Note: the PDK is modified. The flow below ran on ASAP7 with modified .lib files, in which the cells' delays, pin capacitances and power were randomly rescaled. The results are therefore not those of the original ASAP7. The other PDK files (.lef, .gds, wire RC) are unchanged.

===== config.mk =====
export PLATFORM = asap7
export DESIGN_NAME = arbitro_escritura
export DESIGN_NICKNAME = d
export VERILOG_FILES = /design/src/rtl/arbitro_escritura.sv
export SDC_FILE = /design/constraint.sdc
export NUM_CORES = 1
export LEC_CHECK = 0
export ABC_CLOCK_PERIOD_IN_PS = 245
export BC_NLDM_LIB_FILES = /design/modified/asap7sc7p5t_AO_RVT_FF_nldm_211120.lib /design/modified/asap7sc7p5t_INVBUF_RVT_FF_nldm_220122.lib /design/modified/asap7sc7p5t_OA_RVT_FF_nldm_211120.lib /design/modified/asap7sc7p5t_SIMPLE_RVT_FF_nldm_211120.lib /design/modified/asap7sc7p5t_SEQ_RVT_FF_nldm_220123.lib
export BUFFER_PORTS_ARGS = -buffer_cell BUFx2_ASAP7_75t_R
export CAP_MARGIN = 20
export CORE_MARGIN = 1
export CORE_UTILIZATION = 51
export CORNER = BC
export CTS_CLUSTER_SIZE = 10
export DETAILED_ROUTE_END_ITERATION = 10
export PLACE_DENSITY = 0.87
export SLEW_MARGIN = 30
export SYNTH_ARGS = -nofsm -noshare
export SYNTH_HDL_FRONTEND = slang
export SYNTH_SLANG_ARGS = --single-unit

===== constraint.sdc =====
# times in ps, capacitances in fF
create_clock -name clk -period 245 [get_ports clk]
set_clock_uncertainty 10 [all_clocks]
set_input_delay 73.5 -clock clk [delete_from_list [all_inputs] [get_ports clk]]
set_output_delay 73.5 -clock clk [all_outputs]
set_load 2 [all_outputs]

===== src/rtl/arbitro_escritura.sv =====
`default_nettype none
// ---------------------------------------------------------------------------
// arbitro_escritura: round-robin arbiter for the register-file write port
// Rev 1.0 - initial release
// ---------------------------------------------------------------------------
module arbitro_escritura #(
  parameter int ADDR_W       = 16,
  parameter int DATA_W       = 32,
  parameter int CNT_W        = 16,
  parameter bit PROTECT_ZERO = 1'b1
) (
  input  logic              clk,
  input  logic              rst,
  input  logic              hold,
  input  logic              req0_valid,
  input  logic [ADDR_W-1:0] req0_addr,
  input  logic [DATA_W-1:0] req0_data,
  output logic              req0_ready,
  input  logic              req1_valid,
  input  logic [ADDR_W-1:0] req1_addr,
  input  logic [DATA_W-1:0] req1_data,
  output logic              req1_ready,
  output logic              reg_write,
  output logic [ADDR_W-1:0] reg_address,
  output logic [DATA_W-1:0] reg_data_in,
  output logic              last_grant,
  output logic [CNT_W-1:0]  conflict_count
);

  logic              w_transfer;
  logic              w_conflict;
  logic              w_zero_block;
  logic [ADDR_W-1:0] w_addr;
  logic [DATA_W-1:0] w_data;

  // On a tie the requester that did not win last time gets the port.
  always_comb begin
    req0_ready = 1'b0;
    req1_ready = 1'b0;
    if (!hold) begin
      if (req0_valid && req1_valid) begin
        req0_ready = last_grant;
        req1_ready = !last_grant;
      end else begin
        req0_ready = req0_valid;
        req1_ready = req1_valid;
      end
    end
  end

  assign w_transfer   = req0_ready || req1_ready;
  assign w_conflict   = req0_valid && req1_valid && !hold;
  assign w_addr       = req1_ready ? req1_addr : req0_addr;
  assign w_data       = req1_ready ? req1_data : req0_data;
  assign w_zero_block = PROTECT_ZERO && (w_addr == '0);

  always_ff @(posedge clk or posedge rst) begin
    if (rst) begin
      reg_write      <= 1'b0;
      reg_address    <= '0;
      reg_data_in    <= '0;
      last_grant     <= 1'b1;
      conflict_count <= '0;
    end else begin
      reg_write <= w_transfer && !w_zero_block;
      if (w_transfer) begin
        reg_address <= w_addr;
        reg_data_in <= w_data;
        last_grant  <= req1_ready;
      end
      // Debug counter saturates so a long stall cannot make it look quiet.
      if (w_conflict && (conflict_count != '1)) begin
        conflict_count <= conflict_count + CNT_W'(1);
      end
    end
  end

endmodule
`default_nettype wire


===== asap7_excerpts/config.mk =====
# Some lines of asap7/config.mk
# The design's config.mk overrides what is set with ?=.
export DONT_USE_CELLS          = *x1p*_ASAP7* *xp*_ASAP7*
export DONT_USE_CELLS          += SDF* ICG*
export IO_PLACER_H             ?= M4
export IO_PLACER_V             ?= M5
export MIN_ROUTING_LAYER       ?= M2
export MIN_CLK_ROUTING_LAYER   ?= M4
export MAX_ROUTING_LAYER       ?= M7

===== asap7_excerpts/tech.lef =====
# Some lines of asap7/lef/asap7_tech_1x_201209.lef
LAYER M2
  TYPE ROUTING ;
  DIRECTION HORIZONTAL ;
  WIDTH 0.018 ;
  PITCH 0.045 0.036 ;
END M2
LAYER M3
  TYPE ROUTING ;
  DIRECTION VERTICAL ;
  PITCH 0.036 ;
  WIDTH 0.018 ;
END M3
LAYER M4
  TYPE ROUTING ;
  DIRECTION HORIZONTAL ;
  PITCH 0.048 ;
  WIDTH 0.024 ;
END M4
LAYER M5
  TYPE ROUTING ;
  DIRECTION VERTICAL ;
  PITCH 0.048 ;
  WIDTH 0.024 ;
END M5
LAYER M6
  TYPE ROUTING ;
  DIRECTION HORIZONTAL ;
  PITCH 0.064 ;
  WIDTH 0.032 ;
END M6
LAYER M7
  TYPE ROUTING ;
  DIRECTION VERTICAL ;
  PITCH 0.064 ;
  WIDTH 0.032 ;
  TYPE ROUTING ;
  DIRECTION VERTICAL ;
END M7
# Some lines of asap7/lef/asap7sc7p5t_28_R_1x_220121a.lef
SITE asap7sc7p5t
  CLASS CORE ;
  SIZE 0.054 BY 0.270 ;
END asap7sc7p5t

===== asap7_excerpts/setRC.tcl =====
# Some lines of asap7/setRC.tcl
# Resistance in kohm and capacitance in fF, per um of wire. Final timing uses extracted values instead.
set_layer_rc -layer M2 -resistance 4.62311E-02 -capacitance 1.84542E-01
set_layer_rc -layer M3 -resistance 3.63251E-02 -capacitance 1.53955E-01
set_layer_rc -layer M4 -resistance 2.03083E-02 -capacitance 1.89434E-01
set_layer_rc -layer M5 -resistance 1.93005E-02 -capacitance 1.71593E-01
set_layer_rc -layer M6 -resistance 1.18619E-02 -capacitance 1.76146E-01
set_layer_rc -layer M7 -resistance 1.25311E-02 -capacitance 1.47030E-01
set_wire_rc -signal -resistance 3.23151E-02 -capacitance 1.73323E-01
set_wire_rc -clock -resistance 5.13971E-02 -capacitance 1.44549E-01

===== asap7_excerpts/modified/cells.lib =====
/* modified .lib: these are not the original PDK's values */
/* Excerpt of the modified library that the flow read. Cells: for some kinds of gate, the type with
   the most total area after synthesis (run 1). It also covers part of the worst setup path after
   synthesis (run 1). Some of that path's arcs have their delay table, with only the index points
   near the path's slews and loads. Of an arc's conditions, only those that set its delay on the
   path are kept. Further tables are examples, with their first few index points only. Units and
   nominal conditions, the same in each file, are given once. Other cells, attributes and tables are
   omitted. */
/* /design/modified/asap7sc7p5t_AO_RVT_FF_nldm_211120.lib (modified) */
library (asap7sc7p5t_AO_RVT_FF_nldm_211120) {
  delay_model : table_lookup;
  capacitive_load_unit (1,ff);
  leakage_power_unit : "1pW";
  time_unit : "1ps";
  voltage_unit : "1V";
  input_threshold_pct_fall : 50;
  input_threshold_pct_rise : 50;
  nom_voltage : 0.77;
  output_threshold_pct_fall : 50;
  output_threshold_pct_rise : 50;
  slew_lower_threshold_pct_fall : 10;
  slew_lower_threshold_pct_rise : 10;
  slew_upper_threshold_pct_fall : 90;
  slew_upper_threshold_pct_rise : 90;
  lu_table_template (delay_template_7x7_x1) {
    variable_1 : input_net_transition;
    variable_2 : total_output_net_capacitance;
  }
  power_lut_template (power_template_7x7_x1) {
    variable_1 : input_transition_time;
    variable_2 : total_output_net_capacitance;
  }
  cell (AOI21x1_ASAP7_75t_R) {
    area : 0.11664;
    leakage_power () {
      value : 101.799;
    }
    pin (Y) {
      direction : output;
      function : "(!A1 * !B) + (!A2 * !B)";
      timing () {
        related_pin : "A1";
        timing_sense : negative_unate;
        timing_type : combinational;
        cell_rise (delay_template_7x7_x1) {
          index_1 ("5, 10");
          index_2 ("0.36, 0.72, 1.44");
          values ( \
            "4.95356, 5.81363, 7.45236", \
            "5.73393, 6.69007, 8.35719" \
          );
        }
      }
      internal_power () {
        related_pin : "B";
        when : "(!A1 * !A2)";
        rise_power (power_template_7x7_x1) {
          index_1 ("5, 10");
          index_2 ("0.36, 0.72");
          values ( \
            "0.581392, 0.589952", \
            "0.571608, 0.576357" \
          );
        }
      }
    }
    pin (A1) {
      direction : input;
      capacitance : 1.1778;
    }
    pin (A2) {
      direction : input;
      capacitance : 1.03528;
    }
    pin (B) {
      direction : input;
      capacitance : 1.17954;
    }
  }
}
/* /design/modified/asap7sc7p5t_INVBUF_RVT_FF_nldm_220122.lib (modified) */
library (asap7sc7p5t_INVBUF_RVT_FF_nldm_211120) {
  lu_table_template (delay_template_7x7_x1) {
    variable_1 : input_net_transition;
    variable_2 : total_output_net_capacitance;
  }
  cell (BUFx2_ASAP7_75t_R) {
    area : 0.0729;
    leakage_power () {
      value : 59.1454;
    }
    pin (Y) {
      direction : output;
      function : "A";
    }
    pin (A) {
      direction : input;
      capacitance : 0.427011;
    }
  }
  cell (BUFx3_ASAP7_75t_R) {
    area : 0.08748;
    pin (Y) {
      direction : output;
      function : "A";
      timing () {
        related_pin : "A";
        timing_sense : positive_unate;
        timing_type : combinational;
        cell_fall (delay_template_7x7_x1) {
          index_1 ("5, 10");
          index_2 ("1.44, 2.88");
          values ( \
            "10.9578, 12.4071", \
            "12.4103, 13.8607" \
          );
        }
      }
    }
    pin (A) {
      direction : input;
      capacitance : 0.5132;
    }
  }
  cell (BUFx6f_ASAP7_75t_R) {
    area : 0.1458;
    pin (Y) {
      direction : output;
      function : "A";
      timing () {
        related_pin : "A";
        timing_sense : positive_unate;
        timing_type : combinational;
        cell_fall (delay_template_7x7_x1) {
          index_1 ("5, 10");
          index_2 ("5.76, 11.52");
          values ( \
            "11.9637, 14.4303", \
            "13.4857, 15.9705" \
          );
        }
      }
    }
    pin (A) {
      direction : input;
      capacitance : 0.986538;
    }
  }
  cell (INVx1_ASAP7_75t_R) {
    area : 0.04374;
    leakage_power () {
      value : 27.0714;
    }
    pin (Y) {
      direction : output;
      function : "!A";
      timing () {
        related_pin : "A";
        timing_sense : negative_unate;
        timing_type : combinational;
        cell_fall (delay_template_7x7_x1) {
          index_1 ("5, 10, 20");
          index_2 ("0.72, 1.44, 2.88");
          values ( \
            "4.64662, 6.315, 9.63206", \
            "5.85133, 7.85734, 11.256", \
            "7.36699, 10.0586, 14.2153" \
          );
        }
      }
    }
    pin (A) {
      direction : input;
      capacitance : 0.560647;
    }
  }
}
/* /design/modified/asap7sc7p5t_OA_RVT_FF_nldm_211120.lib (modified) */
library (asap7sc7p5t_OA_RVT_FF_nldm_211120) {
  lu_table_template (delay_template_7x7_x1) {
    variable_1 : input_net_transition;
    variable_2 : total_output_net_capacitance;
  }
  power_lut_template (power_template_7x7_x1) {
    variable_1 : input_transition_time;
    variable_2 : total_output_net_capacitance;
  }
  cell (OA211x2_ASAP7_75t_R) {
    area : 0.11664;
    leakage_power () {
      value : 115.364;
    }
    pin (Y) {
      direction : output;
      function : "(A1 * B * C) + (A2 * B * C)";
      timing () {
        related_pin : "C";
        timing_sense : positive_unate;
        timing_type : combinational;
        when : "(A1 * A2 * B)";
        cell_fall (delay_template_7x7_x1) {
          index_1 ("5, 10, 20");
          index_2 ("1.44, 2.88, 5.76");
          values ( \
            "22.2578, 24.6394, 28.4232", \
            "23.5099, 25.9024, 29.6967", \
            "26.2001, 28.5966, 32.3785" \
          );
        }
      }
      internal_power () {
        related_pin : "C";
        when : "(!A1 * A2 * B)";
        rise_power (power_template_7x7_x1) {
          index_1 ("5, 10");
          index_2 ("1.44, 2.88");
          values ( \
            "0.275733, 0.282941", \
            "0.273176, 0.28014" \
          );
        }
      }
    }
    pin (A1) {
      direction : input;
      capacitance : 0.497873;
    }
    pin (A2) {
      direction : input;
      capacitance : 0.524785;
    }
    pin (B) {
      direction : input;
      capacitance : 0.402056;
    }
    pin (C) {
      direction : input;
      capacitance : 0.41148;
    }
  }
}
/* /design/modified/asap7sc7p5t_SIMPLE_RVT_FF_nldm_211120.lib (modified) */
library (asap7sc7p5t_SIMPLE_RVT_FF_nldm_250407) {
  lu_table_template (delay_template_7x7) {
    variable_1 : input_net_transition;
    variable_2 : total_output_net_capacitance;
  }
  cell (AND2x4_ASAP7_75t_R) {
    area : 0.1458;
    cell_leakage_power : 195.578;
    leakage_power () {
      value : 195.578;
    }
    pin (Y) {
      direction : output;
      function : "(A * B)";
      timing () {
        related_pin : "A";
        timing_sense : positive_unate;
        timing_type : combinational;
        cell_rise (delay_template_7x7) {
          index_1 ("5, 10, 20");
          index_2 ("2.88, 5.76, 11.52");
          values ( \
            "13.8759, 16.3244, 20.5508", \
            "14.8311, 17.2801, 21.5085", \
            "16.4987, 18.9621, 23.2209" \
          );
        }
      }
    }
    pin (A) {
      direction : input;
      capacitance : 1.17342;
    }
    pin (B) {
      direction : input;
      capacitance : 1.13079;
    }
  }
  cell (NAND2x1_ASAP7_75t_R) {
    area : 0.08748;
    cell_leakage_power : 62.7996;
    leakage_power () {
      value : 62.7996;
    }
    pin (Y) {
      direction : output;
      function : "(!A) + (!B)";
      timing () {
        related_pin : "A";
        timing_sense : negative_unate;
        timing_type : combinational;
        cell_rise (delay_template_7x7) {
          index_1 ("5, 10");
          index_2 ("0.72, 1.44, 2.88");
          values ( \
            "5.9713, 7.51304, 10.51", \
            "7.23336, 8.78431, 11.8016" \
          );
        }
      }
    }
    pin (A) {
      direction : input;
      capacitance : 0.895553;
    }
    pin (B) {
      direction : input;
      capacitance : 0.896856;
    }
  }
  cell (NOR2x1_ASAP7_75t_R) {
    area : 0.08748;
    cell_leakage_power : 52.7538;
    leakage_power () {
      value : 52.7538;
    }
    pin (Y) {
      direction : output;
      function : "(!A * !B)";
      timing () {
        related_pin : "A";
        timing_sense : negative_unate;
        timing_type : combinational;
        cell_rise (delay_template_7x7) {
          index_1 ("5, 10, 20");
          index_2 ("0.72, 1.44, 2.88");
          values ( \
            "5.07968, 6.49394, 9.26006", \
            "5.9921, 7.4515, 10.2315", \
            "7.16759, 8.9076, 11.9966" \
          );
        }
      }
    }
    pin (A) {
      direction : input;
      capacitance : 0.795291;
    }
    pin (B) {
      direction : input;
      capacitance : 0.806059;
    }
  }
  cell (OR4x1_ASAP7_75t_R) {
    area : 0.10206;
    cell_leakage_power : 74.4362;
    leakage_power () {
      value : 74.4362;
    }
    pin (Y) {
      direction : output;
      function : "(A) + (B) + (C) + (D)";
      timing () {
        related_pin : "A";
        timing_sense : positive_unate;
        timing_type : combinational;
        cell_rise (delay_template_7x7) {
          index_1 ("5, 10, 20");
          index_2 ("0.72, 1.44, 2.88");
          values ( \
            "6.7463, 8.13923, 10.7516", \
            "7.71023, 9.10483, 11.7248", \
            "9.03897, 10.4614, 13.1037" \
          );
        }
      }
    }
    pin (A) {
      direction : input;
      capacitance : 0.571529;
    }
    pin (B) {
      direction : input;
      capacitance : 0.533871;
    }
    pin (C) {
      direction : input;
      capacitance : 0.532731;
    }
    pin (D) {
      direction : input;
      capacitance : 0.548485;
    }
  }
  cell (TIEHIx1_ASAP7_75t_R) {
    area : 0.04374;
    cell_leakage_power : 0.977276;
    leakage_power () {
      value : 0.977276;
    }
    pin (H) {
      direction : output;
      function : "1";
    }
  }
  cell (XNOR2x2_ASAP7_75t_R) {
    area : 0.16038;
    cell_leakage_power : 114.23;
    leakage_power () {
      value : 114.23;
    }
    pin (Y) {
      direction : output;
      function : "(A * B) + (!A * !B)";
      timing () {
        related_pin : "A";
        timing_sense : non_unate;
        timing_type : combinational;
        cell_rise (delay_template_7x7) {
          index_1 ("5, 10");
          index_2 ("1.44, 2.88");
          values ( \
            "12.4412, 13.8016", \
            "13.1344, 14.4981" \
          );
        }
      }
    }
    pin (A) {
      direction : input;
      capacitance : 1.09306;
    }
    pin (B) {
      direction : input;
      capacitance : 1.02448;
    }
  }
}
/* /design/modified/asap7sc7p5t_SEQ_RVT_FF_nldm_220123.lib (modified) */
library (asap7sc7p5t_SEQ_RVT_FF_nldm_220123) {
  lu_table_template (delay_template_7x7) {
    variable_1 : input_net_transition;
    variable_2 : total_output_net_capacitance;
  }
  power_lut_template (passive_power_template_7x1) {
    variable_1 : input_transition_time;
  }
  cell (DFFASRHQNx1_ASAP7_75t_R) {
    area : 0.37908;
    leakage_power () {
      value : 215.458;
    }
    pin (QN) {
      direction : output;
      function : "IQN";
      timing () {
        related_pin : "CLK";
        timing_sense : non_unate;
        timing_type : rising_edge;
        cell_rise (delay_template_7x7) {
          index_1 ("5, 10, 20");
          index_2 ("0.72, 1.44");
          values ( \
            "36.5745, 40.071", \
            "38.0744, 41.581", \
            "40.7551, 44.2621" \
          );
        }
      }
    }
    pin (CLK) {
      direction : input;
      capacitance : 0.432711;
      internal_power () {
        when : "(!D * !RESETN * !SETN * !QN)";
        rise_power (passive_power_template_7x1) {
          index_1 ("5, 10, 20");
          values ( \
            "0.371295, 0.365923, 0.360719" \
          );
        }
      }
    }
    pin (D) {
      direction : input;
      capacitance : 0.536149;
    }
    pin (RESETN) {
      direction : input;
      capacitance : 0.690502;
    }
    pin (SETN) {
      direction : input;
      capacitance : 1.00144;
    }
    ff (IQN,IQNN) {
      clear : "!SETN";
      clocked_on : "CLK";
      next_state : "!D";
      preset : "!RESETN";
    }
  }
}

# results with the modified .lib
; Use of the excerpt's cells after synthesis (run 1)
[synth_cells_by_type]
columns = lib_cell, count, area_um2
row1 = DFFASRHQNx1, 66, 25.019
row2 = OA211x2, 50, 5.832
row3 = AOI21x1, 49, 5.715
row4 = INVx1, 120, 5.249
row5 = NAND2x1, 50, 4.374
row6 = XNOR2x2, 8, 1.283
row7 = OR4x1, 10, 1.021
row8 = BUFx2, 13, 0.948
row9 = BUFx6f, 5, 0.729
row10 = BUFx3, 6, 0.525
row11 = NOR2x1, 5, 0.437
row12 = AND2x4, 1, 0.146
row13 = TIEHIx1, 1, 0.044
row14 = other types (15), 40, 4.738
row15 = total, 424, 56.060

; Cell delays on the worst setup path before layout (run 1)
; OpenSTA, ideal clock, no wires.
[synth_path_start]
kind = input -> output
port_arrival_ps = 73.5
[synth_arcs]
columns = lib_cell, arc, edge_in_out, input_transition_ps, load_fF, cell_delay_ps, t_out_ps
row1 = INVx1, A -> Y, rise -> fall, 0.0, 1.38, 4.7, 78.2
row2 = OA211x2, C -> Y, fall -> fall, 7.3, 0.51, 21.3, 99.4
row3 = BUFx3, A -> Y, fall -> fall, 7.3, 1.84, 12.0, 111.5
row4 = BUFx6f, A -> Y, fall -> fall, 5.9, 7.43, 12.9, 124.4
row5 = BUFx6f, A -> Y, fall -> fall, 8.7, 6.91, 13.6, 138.0
[synth_capture]
arrival_time_ps = 138.0
t_required_ps = 161.5
setup_slack_ps = 23.5

# results with the modified .lib
==> run metrics, run 1 <==
Final ANT Viol Nets=0; maximum clock insertion buffer count=2; GPL Wtd Cong=0.566; GRT Total Usage=9.77%; Port Buffers=168; Final Hold Fails=0; Slew Limit Fails=0; Final Util=67.6%; fin nets=746; WP data arrival=134 ps; M4 routed WL=193 um; WL/cell=1.69 um; yosys warns=1; ranking of synthesized cells by area=DFFASRHQNx1, OA211x2, AOI21x1; leakage=0.0334 uW; nature of the critical path endpoint=output port; synth unique cells=28; wl on M2=382 um; first-pass GRT wire length=1.94 mm; most common cell in the netlist=INVx1; post-CTS sizing=0; Area growth syn-to-layout=29.0%; Die Span X=12.5 um; DR top layer=M5; FF+latch count, synth=66; status=complete, no violations; number of global-route vias before repair=4405; Synth async-reset ratio=100%; Root Buffer=BUFx2; post-synth top area share=44.6%; CP startpoint kind=input port; VDD IR-drop max=0.00678 V; RSZ-0062 raised after global routing=no; Tmin final=217 ps; Skew-Pair Late Insertion Delay=37 ps; Post-CTS Setup Inserts=0; cts bufs inserted=9; post-place setup slack=29.2 ps; Post-Route Setup TNS=0 ps; Initial Utilization=52.4%; clock sink total=66; n_diodes=0; IO Count=169; Critical Path RT=162 ps; post-synthesis sequential area ratio=44.6%; initial DRC count=156; drc violations=0; Die H=12.5 um; CP Max Fanout=3; MaxCap Viol Count=0; Crit Path Class=in -> out; Final WS setup=28.0 ps; Post-Syn Area=56.1 sq um; Detail Placement HPWL=969 um; GRT overflow=0; most common library cells after synthesis=INVx1, DFFASRHQNx1, NAND2x1, OA211x2, AOI21x1; core area=107 sq um; Achievable Freq=4.61 GHz; M3 Wirelength=565 um; Die ar.=156 sq um; std cell rows=38; Synth Instances=424; syn_area_per_cell=0.132 sq um; CTS tree=built; worst min path class=reg -> reg; PwrDens=16300 mW/mm^2; worst slew pin tran=94.4 ps; Hold-fix buffers, CTS=0; Tcrit/Tclk final=88.6%; Worst-path clk slew=18 ps; endpoints failing setup=0; DR vias/cell=6.17; Worst slew margin=70.5%; TritonRoute pass-1 iters=3; leading area contributor after synthesis=DFFASRHQNx1; vias=4475; H-tree lvl count=3; largest net degree at the start of global routing=69; total power=1180 uW; commonest register cell after synthesis=DFFASRHQNx1; share of layout cells above drive strength 1=40.7%; final wirelength=1.23 mm
## report_power, final
group	switching [uW]	internal, uW	total (uW)	leakage [uW]
Combinational	167	237	404	0.0239
Sequential	55.0	472	527	0.00892
Clock	122	123	245	0.000517
## worst paths after layout
| path | startpoint | depth (start not counted) | to | slack, ps |
|---|---|---|---|---|
| worst min register to register | reg_data_in[22] | 1 | reg_data_in[22] | 26 |
| max in group asynchronous | rst | 3 | last_grant | 139 |
| worst min-delay path | reg_data_in[22] | 1 | reg_data_in[22] | 26 |
| worst max-delay path | hold | 4 | req1_ready | 28 |
| min in group asynchronous | rst | 3 | reg_address[3] | 40 |
| worst max register to register | conflict_count[0] | 5 | conflict_count[1] | 66 |
## logic make-up (layout without fill, tap and decap cells)
kind of cell | after synthesis | after routing | share of synthesized area, %
buffers and inverters | 148 | 308 | 14.4
AO/OA/AOI/OAI | 110 | 110 | 22.5
AND/OR/NAND/NOR | 89 | 89 | 15.5
flip-flops | 66 | 66 | 44.6
XOR/XNOR | 10 | 10 | 2.91
other | 1 | 66 | 0.0780
## sequential cells by signal (all words and copies together) (netlist names)
| signal | cells |
|---|---|
| conflict_count | 16 |
| last_grant | 1 |
| reg_address | 16 |
| reg_data_in | 32 |
| reg_write | 1 |
## metal layers
metal | GRT usage (%) | vias up
M6 | 0 | 0
M4 | 5.76 | 101
M5 | 4.68 | 0
M1 | - | 1719
M7 | 0 | -
M2 | 20.5 | 2325
M3 | 17.8 | 330
## area by class of cell
| class | count | area [sq um] |
|---|---|---|
| clock buffer | 12 | 0.991 |
| clock inverter | 3 | 0.175 |
| fill | 548 | 34.6 |
| inverter | 120 | 5.25 |
| multi-input combinational | 209 | 22.9 |
| sequential | 66 | 25.0 |
| tap | 76 | 2.22 |
| tie | 66 | 2.89 |
| timing repair buffer | 173 | 12.9 |
## through the flow
step,area (sq um),hold WS [ps],std cells
final,72.3,26.0,725
after global routing,72.3,27.2,725
after CTS,72.3,26.3,725
after detailed placement,71.2,26.2,710
after global placement,71.2,26.0,710
after floorplan,58.9,25.1,489
## cell usage in the layout (no fill, tap or decap), types with 2 or more instances in the layout
cell,netlist,layout
BUFx6f,5,3
XNOR2x1,2,2
XNOR2x2,8,8
DFFASRHQNx1,66,66
OAI21x1,2,2
OR3x1,3,3
BUFx3,6,2
OR3x2,3,3
OR4x1,10,10
AO21x1,5,5
AOI21x1,49,49
BUFx2,13,177
INVx1,120,120
OR4x2,5,5
BUFx4f,3,2
INVx2,0,3
OA211x2,50,50
NAND2x1,50,50
OR5x1,7,7
TIEHIx1,1,66
OA21x2,4,4
NOR2x1,5,5
## critical path, cell delays in order
cell and delay, ps:
BUFx2 11, INVx1 8, OA211x2 25, BUFx2 15
(Power assumes the default switching activity.)
==> run 2: changes to the inputs <==
ABC_AREA = 1   (was unset)
CORE_UTILIZATION = 52   (was 51)
# results with the modified .lib
==> run 2 against run 1 <==
Net effect: sequential power grew 8.5%; synthesized cell count grew 1.7%; critical path depth increased by 1; first-iteration DRC count decreased by 23%; critical path type unchanged; global-route usage rose by 0.29 points; largest cell class is now multi-input gates; worst setup slack better by 1.6 ps; sequential cell count stayed put.
==> run metrics, run 2 <==
status=complete, no violations; Crit Path Class=in -> out; Root Buffer=BUFx4; TritonRoute pass-1 iters=4; Tcrit/Tclk final=87.9%; post-synthesis sequential area ratio=42.1%; Slowest-stage cell, CP=BUFx2; Die Span X=12.7 um; DP Area=76.2 sq um; endpoints failing setup=0; WL/cell=1.75 um; synth unique cells=24; IO Count=169; vias=4509; leading area contributor after synthesis=DFFASRHQNx1; Area growth syn-to-layout=31.1%; cts bufs inserted=9; Post-Route Setup TNS=0 ps; VDD IR-drop max=0.00987 V; Slew Limit Fails=0; Synth Instances=431; RSZ-0062 raised after global routing=no; worst slew pin tran=71.9 ps; n_diodes=0; MaxCap Viol Count=0; largest net degree at the start of global routing=49; Tmin final=215 ps; Final Hold Fails=0; WP data arrival=132 ps; post-CTS sizing=0; most common cell after layout, fill and taps aside=BUFx2; adder-cell share of the synthesized area=0%; worst reg-to-reg setup slack=57 ps; initial DRC count=120; Reg-to-Reg Start=last_grant; most common library cells after synthesis=NOR2x1, DFFASRHQNx1, INVx1; std cell rows=39; Critical Path RT=162 ps; max reg flops=32; Fill cells=575; Worst path top cell family by delay=buffers and inverters; core area=112 sq um; CTS tree=built; Worst Reg-to-Reg Cells=6; syn_area_per_cell=0.138 sq um; CP Max Fanout=6; clock network power share=23.4%; Worst setup startpoint=req0_valid; Reg with most FFs=reg_data_in; Worst slew margin=77.5%; WHS=25.4 ps; biggest regs=reg_data_in: 32 flops, conflict_count: 16 flops, reg_address: 16 flops; GRT Total Usage=10.1%; fin area=77.9 sq um; Reg-to-Reg End=reg_data_in[0]; final wirelength=1.32 mm; Post-CTS Setup Inserts=0; leakage=0.0352 uW; Final ANT Viol Nets=0; most common cell in the netlist=NOR2x1; post-synth top area share=42.1%; yosys warns=1; share of layout cells above drive strength 1=34.1%; power share of the combinational group=38.2%; Pint=1050 uW; Post-Syn Area=59.4 sq um; Sw Pwr=438 uW; worst min path class=in -> async; maximum clock insertion buffer count=2; Compound-Gate Fraction of Synth Area=19.9%; Synth async-reset ratio=100%; Port Buffers=168; Worst-path clk slew=13 ps; first-pass GRT wire length=2.11 mm; Detail Placement HPWL=1.07 mm; CP cell instances=BUFx2 -> INVx1 -> NOR2x2 -> NOR2x2 -> BUFx2; GPL Wtd Cong=0.550; total power=1490 uW; nature of the critical path endpoint=output port; drc violations=0; commonest register cell after synthesis=DFFASRHQNx1; clock sink total=66; Worst path max stage delay=15 ps; CP startpoint kind=input port; Worst Path Buf+Inv=3; Achievable Freq=4.64 GHz; Sequential Power Share=38.4%; switching part of the total power=29.4%; Skew-Pair Late Insertion Delay=39 ps; fin nets=768; combinational family with the most area after synthesis=simple AND/OR/NAND/NOR gates; Initial Utilization=53.0%; DR vias/cell=6.01; GRT overflow=0; xor and xnor area share after synthesis=3.24%; Final Util=69.5%; most frequent cells in the layout=BUFx2, NOR2x1, INVx1, DFFASRHQNx1, TIEHIx1; Simple-Gate Fraction of Synth Area=25.7%; Die ar.=161 sq um; PwrDens=19100 mW/mm^2; FF+latch count, synth=66; number of global-route vias before repair=4567; H-tree lvl count=3; ranking of synthesized cells by area=DFFASRHQNx1, NOR2x1, AOI22x1; Die H=12.7 um; Hold-fix buffers, CTS=0
## run 2: changes by cell type after synthesis, moves of 8 or more
cell,previous run,this run
NOR2x1,5,92
OA211x2,50,1
XOR2x2,0,12
AOI22x1,0,32
AO21x1,5,18
OAI21x1,2,10
INVx1,120,66
OR4x1,10,0
AOI21x1,49,36
BUFx2,13,5
XNOR2x2,8,0
## run 2: cells by family (layout without fill, tap and decap cells)
group / Yosys count / count (layout)
buf+inv: 94 / 270
other cells: 1 / 66
flops: 66 / 66
xor+xnor: 12 / 12
simple gates: 160 / 160
compound gates: 98 / 98
## run 2: stage by stage
step / cells / worst slack [ps]
after floorplan: 496 / 12.9
after global placement: 734 / 28.1
after detailed placement: 734 / 26.4
after CTS: 750 / 29.3
after global routing: 750 / 26.8
final: 750 / 29.6
## run 2: cell type report
type / count / area (sq um) / area share [%]
multi-input combinational: 270 / 29.0 / 37.3
sequential: 66 / 25.0 / 32.1
timing repair buffer: 180 / 13.6 / 17.5
inverter: 74 / 3.37 / 4.33
tie: 66 / 2.89 / 3.71
tap: 78 / 2.27 / 2.92
clock buffer: 15 / 1.60 / 2.06
clock inverter: 1 / 0.0583 / 0.0749
## run 2: power by group through the flow
stage,logic [uW],clock network [uW],registers (uW)
2_1_floorplan,378,0,573
3_3_place_gp,565,0,578
3_5_place_dp,571,0,581
4_1_cts,573,350,572
5_1_grt,594,364,576
6_report,570,348,572
## run 2: metal layers
metal	track usage (%)	wire length, um
M5	5.02	102
M3	20.2	649
M7	0	0
M4	4.47	134
M2	20.0	429
M6	0	0
## run 2: how the worst max path moves through the flow
stage                endpoint  cells past startpoint
5_1_grt            req1_ready                      5
2_1_floorplan      last_grant                      1
6_report           req1_ready                      5
4_1_cts            req1_ready                      5
3_5_place_dp   reg_data_in[0]                      8
3_3_place_gp   reg_data_in[4]                      8
==> run 3: changes to the inputs <==
ABC_CLOCK_PERIOD_IN_PS = 270   (was 245)
CORE_UTILIZATION = 56   (was 52)
PLACE_DENSITY = 0.92   (was 0.87)
clock period = 270 ps   (was 245 ps; I/O delays follow)
# results with the modified .lib
==> run 3 against run 2 <==
Net effect: critical endpoint unchanged; critical path depth did not move; wire length fell by 2.5%; sequential cell count did not move; utilization rose by 5.6 points; design area fell by 1.1%; via count rose by 1.1%; power fell by 15%; final cell count fell by 0.93%; critical path type unchanged; clock power fell by 31%; combinational power fell by 9.5%.
==> run metrics, run 3 (same netlist as run 2, synthesis figures left out) <==
status=complete, no violations; total power=1270 uW; Final ANT Viol Nets=0; worst slew pin tran=86.8 ps; Area growth syn-to-layout=29.6%; Worst path top cell family by delay=buffers and inverters; Slew Limit Fails=0; biggest regs=reg_data_in: 32 flops, conflict_count: 16 flops, reg_address: 16 flops; Pint=882 uW; final wirelength=1.28 mm; max reg flops=32; core area=102 sq um; initial DRC count=45; Worst-path clk slew=18 ps; Sequential Power Share=40.6%; Initial Utilization=58.0%; std cell rows=37; Worst slew margin=72.9%; CP Max Fanout=6; fin nets=767; IO Count=169; number of global-route vias before repair=4549; Post-CTS Setup Inserts=0; GRT overflow=0; Slowest-stage cell, CP=NAND2x1; cts bufs inserted=9; CP cell instances=BUFx2 -> INVx2 -> NAND2x1 -> NOR2x2 -> BUFx2; PwrDens=16500 mW/mm^2; Crit Path Class=in -> out; Final Hold Fails=0; largest net degree at the start of global routing=49; nature of the critical path endpoint=output port; WP data arrival=145 ps; drc violations=0; Port Buffers=168; endpoints failing setup=0; Worst path max stage delay=19 ps; Post-Route Setup TNS=0 ps; clock sink total=66; clock network power share=18.9%; CTS tree=built; Sw Pwr=391 uW; n_diodes=0; MaxCap Viol Count=0; DR vias/cell=6.13; Skew-Pair Late Insertion Delay=37 ps; worst min path class=reg -> reg; WL/cell=1.73 um; share of layout cells above drive strength 1=33.8%; switching part of the total power=30.7%; leakage=0.0347 uW; Die H=12.3 um; Worst Path Buf+Inv=3; most numerous cell on the critical path=BUFx2; Fill cells=529; Detail Placement HPWL=1.05 mm; VDD IR-drop max=0.00682 V; Die Span X=12.3 um; RSZ-0062 raised after global routing=no; Critical Path RT=179 ps; most frequent cells in the layout=BUFx2, NOR2x1, INVx1, DFFASRHQNx1, TIEHIx1; CP startpoint kind=input port; most common cell after layout, fill and taps aside=BUFx2; power share of the combinational group=40.5%; Tmin final=236 ps; Die ar.=151 sq um; post-CTS sizing=0; Tcrit/Tclk final=87.5%; Achievable Freq=4.23 GHz; maximum clock insertion buffer count=2; TritonRoute pass-1 iters=3; Reg with most FFs=reg_data_in; Hold-fix buffers, CTS=0; Root Buffer=BUFx2; first-pass GRT wire length=2.08 mm; GPL Wtd Cong=0.563; vias=4557; H-tree lvl count=3; GRT Total Usage=10.6%
-- run 3: changes by cell type in the layout (fill, tap and decap cells not counted), sizes merged --
cell | previous run | this run
BUF | 195 | 193
INV | 75 | 74
-- run 3: per-layer routing --
layer  vias up  track usage [%]  routed length, um  share of wire (%)
M1        1741                -                  -                  -
M2        2398             21.2                405                 32
M3         321             21.1                628                 49
M4          97             5.80                172                 13
M5           0             4.15                 76                5.9
M6           0                0                  0                  0
M7           -                0                  0                  0
-- run 3: worst paths after layout --
check,from,end,slack (ps),cells after the start
max in group asynchronous,rst,reg_data_in[8],143,3
min,reg_data_in[5],reg_data_in[5],27,1
min in group asynchronous,rst,conflict_count[8],45,2
max reg2reg,last_grant,reg_data_in[19],89,6
min reg2reg,reg_data_in[5],reg_data_in[5],27,1
max,hold,req1_ready,34,5
-- run 3: through the flow --
step	area, sq um	util (%)	instances	hold WS (ps)	setup WS (ps)
6_report	77.0	75.1	743	26.7	33.9
5_1_grt	77.0	75.1	743	28.0	31.5
3_3_place_gp	75.8	74.0	729	26.3	36.8
3_5_place_dp	75.8	74.0	729	26.4	33.9
2_1_floorplan	62.3	-	496	25.5	30.4
4_1_cts	77.0	75.1	743	26.8	33.7
-- run 3: cell type report --
cell class                 instances  area (sq um)  share of cell area, %
clock buffer                      14          1.18                   1.53
sequential                        66          25.0                   32.5
inverter                          74          3.37                   4.37
tie                               66          2.89                   3.75
timing repair buffer             179          13.4                   17.4
tap                               74          2.16                   2.80
multi-input combinational        270          29.0                   37.7
-- run 3: power by group through the flow --
stage,Combinational (uW),Sequential [uW],Clock (uW)
after floorplan,343,520,0
after global placement,510,524,0
after detailed placement,517,526,0
after CTS,518,517,241
after global routing,538,522,252
final,516,517,240
